File: src/rtl/matrix_mult_pkg.sv
// ============================================================================
// Package  : matrix_mult_pkg
// Desc     : Shared widths, FSM encoding and element helpers for matrix_mult_seq.
// Revision : 1.0
// ============================================================================
`default_nettype none

package matrix_mult_pkg;

  localparam int MM_DW = 4;
  localparam int MM_CW = 8;

  typedef enum logic [1:0] {
    ST_IDLE  = 2'd0,
    ST_DRIVE = 2'd1,
    ST_DONE  = 2'd2
  } state_t;

  // Result element order; also the {i,j} row/column pair of each element.
  localparam logic [1:0] E00 = 2'd0;
  localparam logic [1:0] E01 = 2'd1;
  localparam logic [1:0] E10 = 2'd2;
  localparam logic [1:0] E11 = 2'd3;

  function automatic logic [MM_DW-1:0] elem(input logic [4*MM_DW-1:0] mat,
                                            input logic i,
                                            input logic j);
    return mat[int'({i, j})*MM_DW +: MM_DW];
  endfunction

endpackage

`default_nettype wire

File: src/rtl/matrix_mult_ref_dot.sv
// ============================================================================
// Module   : matrix_mult_ref_dot
// Desc     : Combinational reference dot product, built only when
//            MATRIX_MULT_SEQ_CHECK_EN is defined.
// Revision : 1.0
// ============================================================================
`default_nettype none

`ifdef MATRIX_MULT_SEQ_CHECK_EN
module matrix_mult_ref_dot #(
  parameter int DW = 4,
  parameter int CW = 8
) (
  input  logic [DW-1:0] i_a0,
  input  logic [DW-1:0] i_a1,
  input  logic [DW-1:0] i_b0,
  input  logic [DW-1:0] i_b1,
  output logic [CW-1:0] o_c
);

  // Work at the wider of the exact sum and CW, then keep the low CW bits.
  localparam int PW = 2*DW + 1;
  localparam int XW = (PW > CW) ? PW : CW;

  logic [XW-1:0] w_sum;

  assign w_sum = XW'(i_a0) * XW'(i_b0) + XW'(i_a1) * XW'(i_b1);
  assign o_c   = w_sum[CW-1:0];

endmodule
`endif

`default_nettype wire

File: src/rtl/matrix_mult_seq.sv
// ============================================================================
// Module   : matrix_mult_seq
// Desc     : Sequencer that feeds a 2-element dot-product unit four times to
//            form C = A*B (2x2). Optional self-check: MATRIX_MULT_SEQ_CHECK_EN.
// Revision : 1.0
// ============================================================================
`default_nettype none

module matrix_mult_seq
  import matrix_mult_pkg::*;
#(
  parameter int DW       = MM_DW,
  parameter int CW       = MM_CW,
  parameter int PIPE_LAT = 0
) (
  input  logic          CLK,
  input  logic          RST,
  input  logic          in_valid,
  output logic          in_ready,
  input  logic [4*DW-1:0] a_mat,
  input  logic [4*DW-1:0] b_mat,
  output logic [DW-1:0] mm_a0,
  output logic [DW-1:0] mm_a1,
  output logic [DW-1:0] mm_b0,
  output logic [DW-1:0] mm_b1,
  input  logic [CW-1:0] mm_c,
  output logic          out_valid,
  input  logic          out_ready,
  output logic [4*CW-1:0] c_mat,
  output logic          busy,
  output logic          err
);

  localparam int LW = (PIPE_LAT > 0) ? $clog2(PIPE_LAT + 1) : 1;

  state_t          r_state;
  state_t          w_state_nxt;
  logic [1:0]      r_idx;
  logic [LW-1:0]   r_lat;
  logic [4*DW-1:0] r_a;
  logic [4*DW-1:0] r_b;
  logic [4*CW-1:0] r_c;

  logic            w_in_ready;
  logic            w_out_valid;
  logic            w_busy;
  logic            w_accept;
  logic            w_capture;
  logic [DW-1:0]   w_a0;
  logic [DW-1:0]   w_a1;
  logic [DW-1:0]   w_b0;
  logic [DW-1:0]   w_b1;

  always_ff @(posedge CLK) begin
    if (RST) begin
      r_state <= ST_IDLE;
    end else begin
      r_state <= w_state_nxt;
    end
  end

  always_comb begin
    w_state_nxt = r_state;
    w_in_ready  = 1'b0;
    w_out_valid = 1'b0;
    w_busy      = 1'b0;
    w_accept    = 1'b0;
    w_capture   = 1'b0;
    case (r_state)
      ST_IDLE: begin
        w_in_ready = 1'b1;
        if (in_valid) begin
          w_accept    = 1'b1;
          w_state_nxt = ST_DRIVE;
        end
      end
      ST_DRIVE: begin
        w_busy = 1'b1;
        if (r_lat == LW'(PIPE_LAT)) begin
          w_capture = 1'b1;
          if (r_idx == E11) begin
            w_state_nxt = ST_DONE;
          end
        end
      end
      ST_DONE: begin
        w_out_valid = 1'b1;
        if (out_ready) begin
          w_state_nxt = ST_IDLE;
        end
      end
      default: begin
        w_state_nxt = ST_IDLE;
      end
    endcase
  end

  always_ff @(posedge CLK) begin
    if (RST) begin
      r_a   <= '0;
      r_b   <= '0;
      r_c   <= '0;
      r_idx <= E00;
      r_lat <= '0;
    end else if (w_accept) begin
      r_a   <= a_mat;
      r_b   <= b_mat;
      r_idx <= E00;
      r_lat <= '0;
    end else if (w_capture) begin
      r_c[int'(r_idx)*CW +: CW] <= mm_c;
      r_idx <= r_idx + 2'd1;
      r_lat <= '0;
    end else if (w_busy) begin
      r_lat <= r_lat + LW'(1);
    end
  end

  // Element (i,j) = r_idx: row i of A against column j of B.
  generate
    if (DW == MM_DW) begin : g_elem_pkg
      assign w_a0 = elem(r_a, r_idx[1], 1'b0);
      assign w_a1 = elem(r_a, r_idx[1], 1'b1);
      assign w_b0 = elem(r_b, 1'b0, r_idx[0]);
      assign w_b1 = elem(r_b, 1'b1, r_idx[0]);
    end else begin : g_elem_generic
      assign w_a0 = r_a[int'({r_idx[1], 1'b0})*DW +: DW];
      assign w_a1 = r_a[int'({r_idx[1], 1'b1})*DW +: DW];
      assign w_b0 = r_b[int'({1'b0, r_idx[0]})*DW +: DW];
      assign w_b1 = r_b[int'({1'b1, r_idx[0]})*DW +: DW];
    end
  endgenerate

  assign mm_a0 = w_busy ? w_a0 : '0;
  assign mm_a1 = w_busy ? w_a1 : '0;
  assign mm_b0 = w_busy ? w_b0 : '0;
  assign mm_b1 = w_busy ? w_b1 : '0;

  // Held low while RST is asserted so ready first appears after release.
  assign in_ready  = w_in_ready & ~RST;
  assign out_valid = w_out_valid;
  assign busy      = w_busy;
  assign c_mat     = r_c;

`ifdef MATRIX_MULT_SEQ_CHECK_EN
  logic [CW-1:0] w_ref_c;
  logic          r_err;

  matrix_mult_ref_dot #(
    .DW (DW),
    .CW (CW)
  ) u_ref_dot (
    .i_a0 (w_a0),
    .i_a1 (w_a1),
    .i_b0 (w_b0),
    .i_b1 (w_b1),
    .o_c  (w_ref_c)
  );

  always_ff @(posedge CLK) begin
    if (RST) begin
      r_err <= 1'b0;
    end else if (w_capture && (mm_c != w_ref_c)) begin
      r_err <= 1'b1;
    end
  end

  assign err = r_err;
`else
  assign err = 1'b0;
`endif

endmodule

`default_nettype wire

File: config.mk
export PLATFORM = asap7
export DESIGN_NAME = matrix_mult_seq
export DESIGN_NICKNAME = d
export VERILOG_FILES = /design/src/rtl/matrix_mult_pkg.sv /design/src/rtl/matrix_mult_ref_dot.sv /design/src/rtl/matrix_mult_seq.sv
export SDC_FILE = /design/constraint.sdc
export NUM_CORES = 1
export LEC_CHECK = 0
export ABC_AREA = 0
export BUFFER_PORTS_ARGS = -buffer_cell BUFx3_ASAP7_75t_R
export CORE_ASPECT_RATIO = 0.6
export CORE_MARGIN = 1
export CORE_UTILIZATION = 57
export CORNER = TC
export DETAILED_ROUTE_END_ITERATION = 8
export GPL_TIMING_DRIVEN = 0
export MAX_ROUTING_LAYER = M5
export PLACE_DENSITY_LB_ADDON = 0.08
export SYNTH_ARGS = -nofsm -noshare
export SYNTH_HDL_FRONTEND = slang
export SYNTH_HIERARCHICAL = 1
export SYNTH_MINIMUM_KEEP_SIZE = 0
export SYNTH_SLANG_ARGS = --single-unit
File: constraint.sdc
# times in ps, capacitances in fF
create_clock -name CLK -period 340 [get_ports CLK]
set_input_delay 68 -clock CLK [delete_from_list [all_inputs] [get_ports CLK]]
set_output_delay 68 -clock CLK [all_outputs]
set_load 1 [all_outputs]
Yosys cells after proc, flatten, opt, wreduce, memory -nomap -nowiden --
Index checks and enable logic that the tools add are counted.
Storage, ports and cells: bits in read-only memories 0, output and inout port bits 52, memories 0, bits in writable memories 0, word-level logic and storage cells 47, input port bits 44, bits in registers 69, bits in latches 0
Operators by class: divide/modulo/power cells 0, shift operators 6, $add $sub $neg 3, multipliers 0, magnitude comparators 0, mux-type cells 17, reduce and logical (&&, ||, !) cells 5, equal/unequal tests 7, bitwise operators 3
Operators by type and width (count):
- 16-bit by 5-bit indexed part select with 4-bit output | 3
- 5-bit negation with 33-bit output | 1
- 8-bit by 33-bit variable shift with 32-bit output, first input constant | 1
- 8-bit by 33-bit indexed part select with 32-bit output | 1
- 32-bit bitwise mux | 1
- 4-bit two-way mux | 4
- 16-bit by 4-bit indexed part select with 4-bit output | 1
- 2-bit two-way mux | 4
- 2-bit inequality test, second input constant | 4
- 1-bit two-way mux | 7
- 2-bit one-hot mux with 3 select lines | 1
- 2-bit == test, second input constant | 2
- 4-bit AND reduction | 1
- 3-bit OR reduction | 1
- 2-bit by 1-bit adder with 2-bit output, second input constant | 1
- 2-bit by 1-bit == test with 1-bit output, second input constant | 1
- 2-bit zero test | 1
- 1-bit NOT | 2
- 2-bit AND reduction | 1
- 2-bit OR reduction | 1
- 1-bit adder, second input constant | 1
- 1-bit AND | 1

Depth between registers and ports, before layout --
Gate-level depths: netlist (run 1).
depth after elaboration 4, mapped depth 6, depth with buffers taken out 4

Least setup slack after synthesis (run 1) --
Ideal clock, no wire load.
path type input to output, from in RST, to out in_ready, slack 88.8 ps, cell stages on the path 4, buffers on the path 2, arrival time 183.2 ps, data required time 272.0 ps, cell sequence BUFx2 -> INVx1 -> BUFx2 -> AND3x1
On the way: longest elaborated chain between the ends 2
Ends and longest elaborated chain:
- from (decl) | line matrix_mult_seq.sv:17 | input logic RST,
- 1-bit NOT | line matrix_mult_seq.sv:140 | assign in_ready = w_in_ready & ~RST;
- 1-bit AND | line matrix_mult_seq.sv:140
- to (decl) | line matrix_mult_seq.sv:19 | output logic in_ready,
Every way passes these cells.

Worst setup path in the final report (run 1) --
from reg r_state[0], to out mm_a0[1]
On the way: longest elaborated chain between the ends 3
Ends and longest elaborated chain:
- from (decl) | line matrix_mult_seq.sv:36 | state_t r_state;
- from (signal assigned) | line matrix_mult_seq.sv:58 | r_state <= w_state_nxt;
- 2-bit by 1-bit == test with 1-bit output | line matrix_mult_seq.sv:69 | case (r_state)
- 1-bit two-way mux | line matrix_mult_seq.sv:69
- 4-bit two-way mux | line matrix_mult_seq.sv:134 | assign mm_a0 = w_busy ? w_a0 : '0;
- to (decl) | line matrix_mult_seq.sv:22 | output logic [DW-1:0] mm_a0,
Every way passes these cells.

==> out/results.ini, run 1 <==
[route]
wl_m4_um = 120
m3_length_um = 344
dr.max_layer_used = M5
drtAntennaViolNets = 0
drc = 0
routed_wl_um = 935
wl_per_cell_um = 1.833
wl_m2_um = 420
first_pass_iters = 4
via_count = 3439
drt-vias-per-instance = 6.743
drt_iter0_drc = 102

[power]
combinationalPowerShare_pct = 16.7
p_sw_mw = 0.1251
power_density_mw_per_mm2 = 9010
power_frac_seq_pct = 51.7
switching_share_pct = 24.64
peakVddDrop_v = 0.002518
p_int_mw = 0.3824
p_clk_share_pct = 31.6
p_leak_nw = 57.43
power.total_mw = 0.5076

[die]
die_w_um = 13.48
io_pins = 96
dieArea_um2 = 119.9
initial_core_util_pct = 58.36
rows = 25
coreArea_um2 = 77.27
dieHeight_um = 8.890

[global_route]
grt_overflow = 0
grt_pass1_wl_um = 1479
grt_pass1_vias = 3121
grt_max_degree = 11
grtUsageTotal_pct = 12.98

[logic_synthesis]
yosys.area.top_type_share_pct = 44.62
synthTopCellsByArea = DFFHQNx1 (45%), OA211x2 (12%), NAND2x1 (8.0%)
avgSynthCellArea_um2 = 0.1281
yosysWarningCount = 32
synth_flop_cell = DFFHQNx1
syn_inst = 352
synth_top_area_cell = DFFHQNx1
syn-cell-area_um2 = 45.10
yosys-top-cells-count = DFFHQNx1 (69), INVx1 (52), OA211x2 (48)
synth-seq-cells = 69
yosysMostFrequentCell = DFFHQNx1
ys_seq_area_share_pct = 44.62
synth.net_count = 396
async_flop_share_pct = 0
synth_cell_types = 25

[clock_tree]
path_clk_slew_ps = 21
clockBufferDepth = 2
cts_tree = done
clock-sinks = 69
root_buffer = BUFx4
cts_htree_levels = 3
clock_latency_ps = 62
cts_inserted_buffers = 9

[setup_path]
start_kind = register
worst-path-max-fanout = 10
worstPathArrival_ps = 260
cp.required_ps = 272
endpoint_kind = output port
worstSetupPathType = reg2out

[timing]
worstMarginPinSlew_ps = 67.81
hold_violations = 0
fin_ws_ps = 11.90
finalClockSkew_ps = 3.282
slew_headroom_pct = 78.81
period_share_pct = 96.50
rsz0062_at_grt = false
tns_ps = 0
slew_violations = 0
fin_crit_ps = 328.1
finalSetupViolations = 0
fmax_ghz = 3.048

[outcome]
status = completed

[cells_and_area]
syn2layout_area_growth_pct = 24.93
final_cell_count_no_fill = 510
drive_gt1_share_pct = 48.91
finish.net_count = 500
antennaDiodeCount = 0
final_util_pct = 72.91

[place]
hpwl_um = 710.1
place_ws_ps = 55.83
post-place-cells = 495
port_buffers = 93
place_congestion = 0.6005

[job]
maxCapViolCount = 0

[min_path]
min_path_type = in2reg

-- flip-flops by register name (all words and copies together) (netlist names) --
| register | flops |
|---|---|
| c_mat | 32 |
| r_lat | 1 |
| r_a | 16 |
| r_state | 2 |
| r_idx | 2 |
| r_b | 16 |
-- through the flow --
stage	area, um2	hold WS, ps
5_1_grt	56.34	25.96
3_5_place_dp	54.69	62.48
2_1_floorplan	45.10	61.35
3_3_place_gp	54.69	62.72
4_1_cts	56.41	28.23
6_report	56.34	29.33
-- final cells by class --
type,count,area [um2]
Clock buffer,15,1.618
Inverter,56,2.522
Tie cell,1,0.04374
Fill cell,442,20.94
Sequential cell,69,20.12
Buffer,26,2.274
Tap cell,50,1.458
Timing Repair Buffer,94,8.223
Multi-Input combinational cell,199,20.08
-- worst paths after layout --
kind / start / end / slack [ps] / cells after the start
worst max-delay path: r_state[0] / mm_a0[1] / 12 / 5
worst max register to register: r_idx[0] / c_mat[15] / 106 / 6
worst min-delay path: out_ready / r_state[1] / 29 / 3
worst min register to register: c_mat[0] / c_mat[0] / 63 / 2
-- cell families (layout without fill, tap and decap cells) --
| logic type | count (synthesis) | count (layout) | synth area share, % |
|---|---|---|---|
| buf+inv | 83 | 191 | 10.77 |
| compound gates | 83 | 83 | 21.08 |
| other cells | 1 | 1 | 0.09699 |
| simple gates | 116 | 116 | 23.44 |
| flops | 69 | 69 | 44.62 |
-- power by group through the flow --
stage,clock [mW],combinational [mW],sequential (mW)
6_report,0.160,0.0847,0.262
3_5_place_dp,0,0.0837,0.272
4_1_cts,0.161,0.0848,0.262
5_1_grt,0.169,0.0888,0.263
2_1_floorplan,0,0.0562,0.271
3_3_place_gp,0,0.0830,0.272
-- what timing repair did --
action / 4_1_cts / 5_1_grt
setup buffers: 1 / 0
endpoints found under the setup margin: 16 / 2
hold buffers: 0 / 0
gates resized for setup: 1 / 0
-- critical path: stages, from the launching register on --
cell and delay, ps:
DFFHQNx1 61, INVx2 20, AND2x2 25, BUFx2 30, OA211x2 42, BUFx3 20
-- layer usage --
layer,up-vias,global-route usage (%)
M1,1367,-
M2,1739,26.37
M3,271,14.77
M4,62,4.193
M5,0,4.269
M6,0,-
M7,-,-
-- cell usage in the layout (no fill, tap or decap), types with 3 or more instances in the layout --
cell      instances
OR3x1            26
BUFx4f            3
BUFx4             9
BUFx6f            4
OAI21x1          24
INVx1            52
BUFx3           100
AND5x1            3
BUFx2            18
OR2x2            17
OA211x2          48
OA21x2            8
NOR2x1            8
AND2x2           11
INVx2             3
DFFHQNx1         69
NAND2x1          41
Note: power is estimated with default switching activity, not from simulation.
==> inputs of run 2 (changes only) <==
ABC_AREA = 1   (was 0)
CORE_UTILIZATION = 58   (was 57)
==> run 2 against run 1 <==
Net effect: hold slack worse by 2.2 ps; via count up 10%; clock skew up 0.20 ps; wire length up 11%; global-route usage down 0.69 points; sequential share of layout area down 5.2 points; utilization down 0.91 points; sequential power down 3%; clock-buffer cell count unchanged; total power up 5.4%; critical path depth unchanged.
==> out/results.ini, run 2 <==
[die]
initial_core_util_pct = 60.36  ; +2.0 points
rows = 27  ; +8.0%
die_w_um = 14.61  ; +8.4%
io_pins = 96  ; unchanged
coreArea_um2 = 91.72  ; +19%
dieArea_um2 = 139.8  ; +17%
dieHeight_um = 9.567  ; +7.6%

[global_route]
grt_pass1_wl_um = 1671  ; +13%
grt_pass1_vias = 3686  ; +18%
grtUsageTotal_pct = 12.29  ; -0.69 points
grt_max_degree = 20  ; +9
grt_overflow = 0  ; unchanged

[timing]
slew_headroom_pct = 69.75  ; -9.1 points
finalSetupViolations = 0  ; unchanged
slew_violations = 0  ; unchanged
fin_ws_ps = 11.02  ; -0.8814 ps
hold_violations = 0  ; unchanged
rsz0062_at_grt = false
fin_crit_ps = 329.0  ; +0.8814 ps
tns_ps = 0  ; unchanged
worstMarginPinSlew_ps = 96.80  ; +28.99 ps
period_share_pct = 96.76  ; +0.26 points
fmax_ghz = 3.040  ; -0.27%
finalClockSkew_ps = 3.477  ; +0.1952 ps

[setup_path]
worstSetupPathType = reg2out
worst-path-max-fanout = 19  ; +9
critical_path_buf_inv_count = 2  ; -1
slowest_stage = DFFHQNx1
cp.required_ps = 272  ; about the same
crit_path_cell_trace = INVx4 > NOR2x2 > OA21x2 > OA21x2 > BUFx3
endpoint_kind = output port
cpPeakStageDelay_ps = 66  ; +5 ps
start_kind = register
critPathMostFrequentCell = OA21x2
worst_path_dominant_cell_family = flip-flops
worstPathArrival_ps = 261  ; about the same

[clock_tree]
cts_tree = done
cts_inserted_buffers = 9  ; unchanged
cts-resized-gates = 0  ; -1
clock-sinks = 69  ; unchanged
clockBufferDepth = 2  ; unchanged
ctsHoldBuffers = 0  ; unchanged
postCtsSetupBuffers = 1  ; unchanged
root_buffer = BUFx4
cts_htree_levels = 3  ; unchanged
path_clk_slew_ps = 22  ; about the same
clock_latency_ps = 61  ; about the same

[place]
place_congestion = 0.5744  ; -4.3%
hpwl_um = 816.7  ; +15%
place_ws_ps = 51.74  ; -4.094 ps
port_buffers = 85  ; -8.6%

[power]
power_frac_seq_pct = 47.7  ; -4.0 points
switching_share_pct = 28.21  ; +3.6 points
p_leak_nw = 62.76  ; +9.3%
peakVddDrop_v = 0.002435  ; -3.3%
p_sw_mw = 0.1510  ; +21%
combinationalPowerShare_pct = 21.2  ; +4.5 points
p_clk_share_pct = 31.1  ; -0.5 points
power_density_mw_per_mm2 = 8106  ; -10%
p_int_mw = 0.3842  ; +0.46%

[cells_and_area]
antennaDiodeCount = 0  ; unchanged
drive_gt1_share_pct = 34.91  ; -14 points
final_common_cell = BUFx3
largest_reg_flops = 32  ; unchanged
nFillCells = 525  ; +19%
finish.net_count = 570  ; +14%
seq_area_um2 = 20.12  ; unchanged
layout_common_cells = BUFx3 (93), INVx1 (70), DFFHQNx1 (69)
multiInputGateArea_um2 = 27.99  ; +39%
syn2layout_area_growth_pct = 19.28

[logic_synthesis]
synth_flop_cell = DFFHQNx1
synth-seq-cells = 69  ; unchanged
syn-cell-area_um2 = 55.36  ; +23%
synth_top_area_cell = DFFHQNx1
synthTopCellsByArea = DFFHQNx1 (36%), AOI21x1 (14%), NAND2x1 (10%)
ys_seq_area_share_pct = 36.34  ; -8.3 points
synth_cell_types = 24  ; -4.0%
yosysWarningCount = 32  ; unchanged
async_flop_share_pct = 0  ; unchanged
syn_inst = 430  ; +22%
yosys.area.top_type_share_pct = 36.34  ; -8.3 points
yosysMostFrequentCell = INVx1
synth.net_count = 474  ; +20%
yosys-top-cells-count = INVx1 (70), DFFHQNx1 (69), AOI21x1 (67)
avgSynthCellArea_um2 = 0.1287  ; +0.49%

[route]
drt-vias-per-instance = 6.490  ; -3.8%
drt_iter0_drc = 46  ; -55%
drtAntennaViolNets = 0  ; unchanged
m3_length_um = 441  ; +28%
wl_m2_um = 453  ; +7.9%
routed_wl_um = 1038  ; +11%
via_count = 3790  ; +10%
wl_per_cell_um = 1.777  ; -3.1%
first_pass_iters = 4  ; unchanged
drc = 0  ; unchanged
wl_m4_um = 93  ; -23%

[job]
maxCapViolCount = 0  ; unchanged

[outcome]
status = completed

[min_path]
min_path_type = in2reg

## run 2: power groups by stage
stage               logic, mW  registers [mW]  clock network, mW
finish                  0.114           0.255              0.166
global route            0.118           0.255              0.174
CTS                     0.114           0.255              0.167
detailed placement      0.114           0.265                  0
global placement        0.113           0.265                  0
floorplan              0.0877           0.265                  0
## run 2: area by class of cell
cell class	count	area share, %
tie cells	1	0.06624
repair buffers	86	11.39
clock buffers	15	2.517
flip-flops and latches	69	30.47
inverters	77	5.476
plain buffers	35	5.299
multi-input cells	247	42.39
well taps	54	2.385
## run 2: worst reg2reg max path, stage by stage (launching register included)
cell      delay [ps]
DFFHQNx1          65
INVx4             18
NOR2x2            36
NAND2x2           46
BUFx6f            35
OAI21x1           15
AOI21x1           14
## run 2: kinds of logic (layout without fill, tap and decap cells)
group / count (synthesis) / after routing / share of synthesized area (%)
other: 1 / 1 / 0.07901
buffers and inverters: 113 / 213 / 13.01
AOI/OAI and AO/OA: 133 / 133 / 27.13
and+or+nand+nor: 114 / 114 / 23.44
DFF: 69 / 69 / 36.34
## run 2: worst paths after layout
kind | startpoint | endpoint | slack [ps] | cells past startpoint
max | r_state[1] | mm_b0[0] | 11 | 5
min | a_mat[4] | r_a[4] | 27 | 3
max reg2reg | r_state[1] | c_mat[24] | 97 | 6
min reg2reg | c_mat[11] | c_mat[11] | 64 | 3
## run 2: per-layer routing
layer	GRT usage [%]	vias up	part of all wire, %
M1	-	1540	-
M2	23.14	1966	44
M3	16.38	220	42
M4	3.435	64	9.0
M5	3.390	0	4.8
M6	-	0	0
M7	-	-	0
## run 2: metrics by stage
step           area, um2  total power, mW  util [%]  instances  hold WS [ps]
2_1_floorplan      55.36           0.3524         -        430         65.30
3_3_place_gp       64.37           0.3782     70.18        569         63.42
3_5_place_dp       64.37           0.3792     70.18        569         64.01
4_1_cts            66.03           0.5368     71.99        584         25.82
5_1_grt            66.03           0.5484     71.99        584         24.01
6_report           66.03           0.5352     71.99        584         27.13
==> inputs of run 3 (changes only) <==
CELL_PAD_IN_SITES_DETAIL_PLACEMENT = 0   (was default)
CELL_PAD_IN_SITES_GLOBAL_PLACEMENT = 1   (was default)
CORE_UTILIZATION = 46   (was 58)
CTS_CLUSTER_DIAMETER = 30   (was default)
==> run 3 against run 2 <==
Net effect: utilization down 15 points; clock power up 34%; combinational power about the same; wire length up 3.6%; register-to-register slack worse by 16 ps; sequential power about the same; via count down 2.2%; sequential cell count unchanged; non-clock buffer count up 1; largest power group unchanged.
==> out/results.ini, run 3 (synthesis results as in run 2) <==
[outcome]
status = completed

[route]
via_count = 3705  ; -2.2%
drc = 0  ; unchanged
first_pass_iters = 3  ; -1
routed_wl_um = 1075  ; +3.6%
drtAntennaViolNets = 0  ; unchanged
wl_per_cell_um = 1.810  ; +1.8%
drt-vias-per-instance = 6.237  ; -3.9%
drt_iter0_drc = 43  ; -6.5%

[power]
p_leak_nw = 64.14  ; +2.2%
power_density_mw_per_mm2 = 8805  ; +8.6%
power.total_mw = 0.5906  ; +10%
peakVddDrop_v = 0.002379  ; -2.3%

[global_route]
grt_overflow = 0  ; unchanged
grt_pass1_vias = 3616  ; -1.9%
grt_pass1_wl_um = 1772  ; +6.0%
grt_max_degree = 20  ; unchanged
grtUsageTotal_pct = 10.64  ; -1.7 points

[clock_tree]
root_buffer = BUFx4
clock_latency_ps = 63  ; about the same
cts_tree = done
cts_htree_levels = 3  ; unchanged
clockBufferDepth = 2  ; unchanged
cts_inserted_buffers = 9  ; unchanged
clock-sinks = 69  ; unchanged
ctsHoldBuffers = 0  ; unchanged
path_clk_slew_ps = 23  ; about the same

[setup_path]
start_kind = register
r2r_slack_ps = 81  ; -16 ps
r2r-end = c_mat[25]
worst-path-max-fanout = 19  ; unchanged
r2r-start = r_state[1]
cp.required_ps = 272  ; about the same
worstSetupPathType = reg2out
worstPathArrival_ps = 255  ; -6 ps
ff2ff_path_depth = 7  ; +1
endpoint_kind = output port

[cells_and_area]
layout_common_cells = BUFx3 (94), INVx1 (70), DFFHQNx1 (68)
syn2layout_area_growth_pct = 21.18
multiInputGateArea_um2 = 27.99  ; unchanged
finish.net_count = 571  ; +0.18%
final_cell_count_no_fill = 594  ; +1.7%
final_common_cell = BUFx3
seq_area_um2 = 20.14  ; about the same
nFillCells = 697  ; +33%
largest_reg_flops = 32  ; unchanged
drive_gt1_share_pct = 35.34  ; +0.43 points
fin_area_um2 = 67.08  ; +1.6%
antennaDiodeCount = 0  ; unchanged

[timing]
fmax_ghz = 3.093  ; +1.8%
worstMarginPinSlew_ps = 97.31  ; +0.5089 ps
hold_violations = 0  ; unchanged
period_share_pct = 95.09  ; -1.7 points
rsz0062_at_grt = false
fin_crit_ps = 323.3  ; -5.662 ps
finalClockSkew_ps = 3.851  ; +0.3736 ps
tns_ps = 0  ; unchanged
slew_headroom_pct = 69.59  ; -0.16 points
finalSetupViolations = 0  ; unchanged
slew_violations = 0  ; unchanged

[place]
place_congestion = 0.5874  ; +2.3%
hpwl_um = 833.5  ; +2.1%
post-place-cells = 577  ; +1.4%
port_buffers = 85  ; unchanged
place_area_um2 = 64.60  ; +0.36%

[die]
dieArea_um2 = 169.7  ; +21%
io_pins = 96  ; unchanged
die_w_um = 16.16  ; +11%
coreArea_um2 = 118.0  ; +29%
dieHeight_um = 10.50  ; +9.7%
rows = 31  ; +15%
initial_core_util_pct = 46.93  ; -13 points

[min_path]
hold_depth = 3  ; unchanged
min_path_type = in2reg
hold_path_end = r_b[6]
hp-start = b_mat[6]

[job]
maxCapViolCount = 0  ; unchanged

==> run 3: cell types whose count changed in the layout (fill, tap and decap cells not counted), sizes merged <==
cell  previous run  this run
BUF            136       138
==> run 3: metrics by stage <==
step,worst slack (ps),utilization (%),hold slack [ps]
6_report,16.68,56.87,25.26
3_3_place_gp,50.16,54.76,63.45
4_1_cts,10.40,56.79,23.66
5_1_grt,2.659,56.87,22.02
2_1_floorplan,85.08,-,65.30
3_5_place_dp,49.38,54.76,63.71
==> run 3: worst max path at each step <==
stage,startpoint,endpoint,slack [ps],cells after the start
floorplan,r_state[1],mm_a1[0],85,5
global placement,r_state[1],mm_b0[2],50,6
detailed placement,r_state[1],mm_b0[0],49,6
CTS,r_state[1],mm_b0[0],10,5
global route,r_state[1],mm_b0[0],3,5
finish,r_state[1],mm_b0[1],17,5
==> run 3: critical path, cell delays in order (launching register included) <==
cell and delay (ps):
DFFHQNx2 66, INVx4 13, NOR2x2 38, OA21x2 33, OA21x2 22, BUFx3 17
==> run 3: timing repair <==
item / 4_1_cts / 5_1_grt
setup buffers: 1 / 1
resized for setup: 1 / 0
setup endpoints to repair: 9 / 1
pin swaps: 0 / 1
==> run 3: final cells by class <==
type                       instances  share of cell area [%]
multi-input combinational        247                   41.73
sequential                        69                   30.02
timing repair buffer              87                   11.35
inverter                          77                   5.390
buffer                            35                   5.216
clock buffer                      16                   3.543
tap                               62                   2.695
tie                                1                 0.06520
==> run 3: report_power, final <==
| group | switching [mW] | leakage, nW | internal (mW) |
|---|---|---|---|
| sequential | 0.00310 | 15.4 | 0.252 |
| clock | 0.0872 | 3.22 | 0.134 |
| combinational | 0.0676 | 45.5 | 0.0465 |
| total | 0.158 | 64.1 | 0.433 |
==> run 3: metal layers <==
metal	wire, um	global-route usage (%)	up-vias
M7	0	-	-
M6	0	-	0
M5	46	2.509	0
M4	76	3.138	65
M3	433	13.09	165
M2	519	21.61	1933
M1	-	-	1542
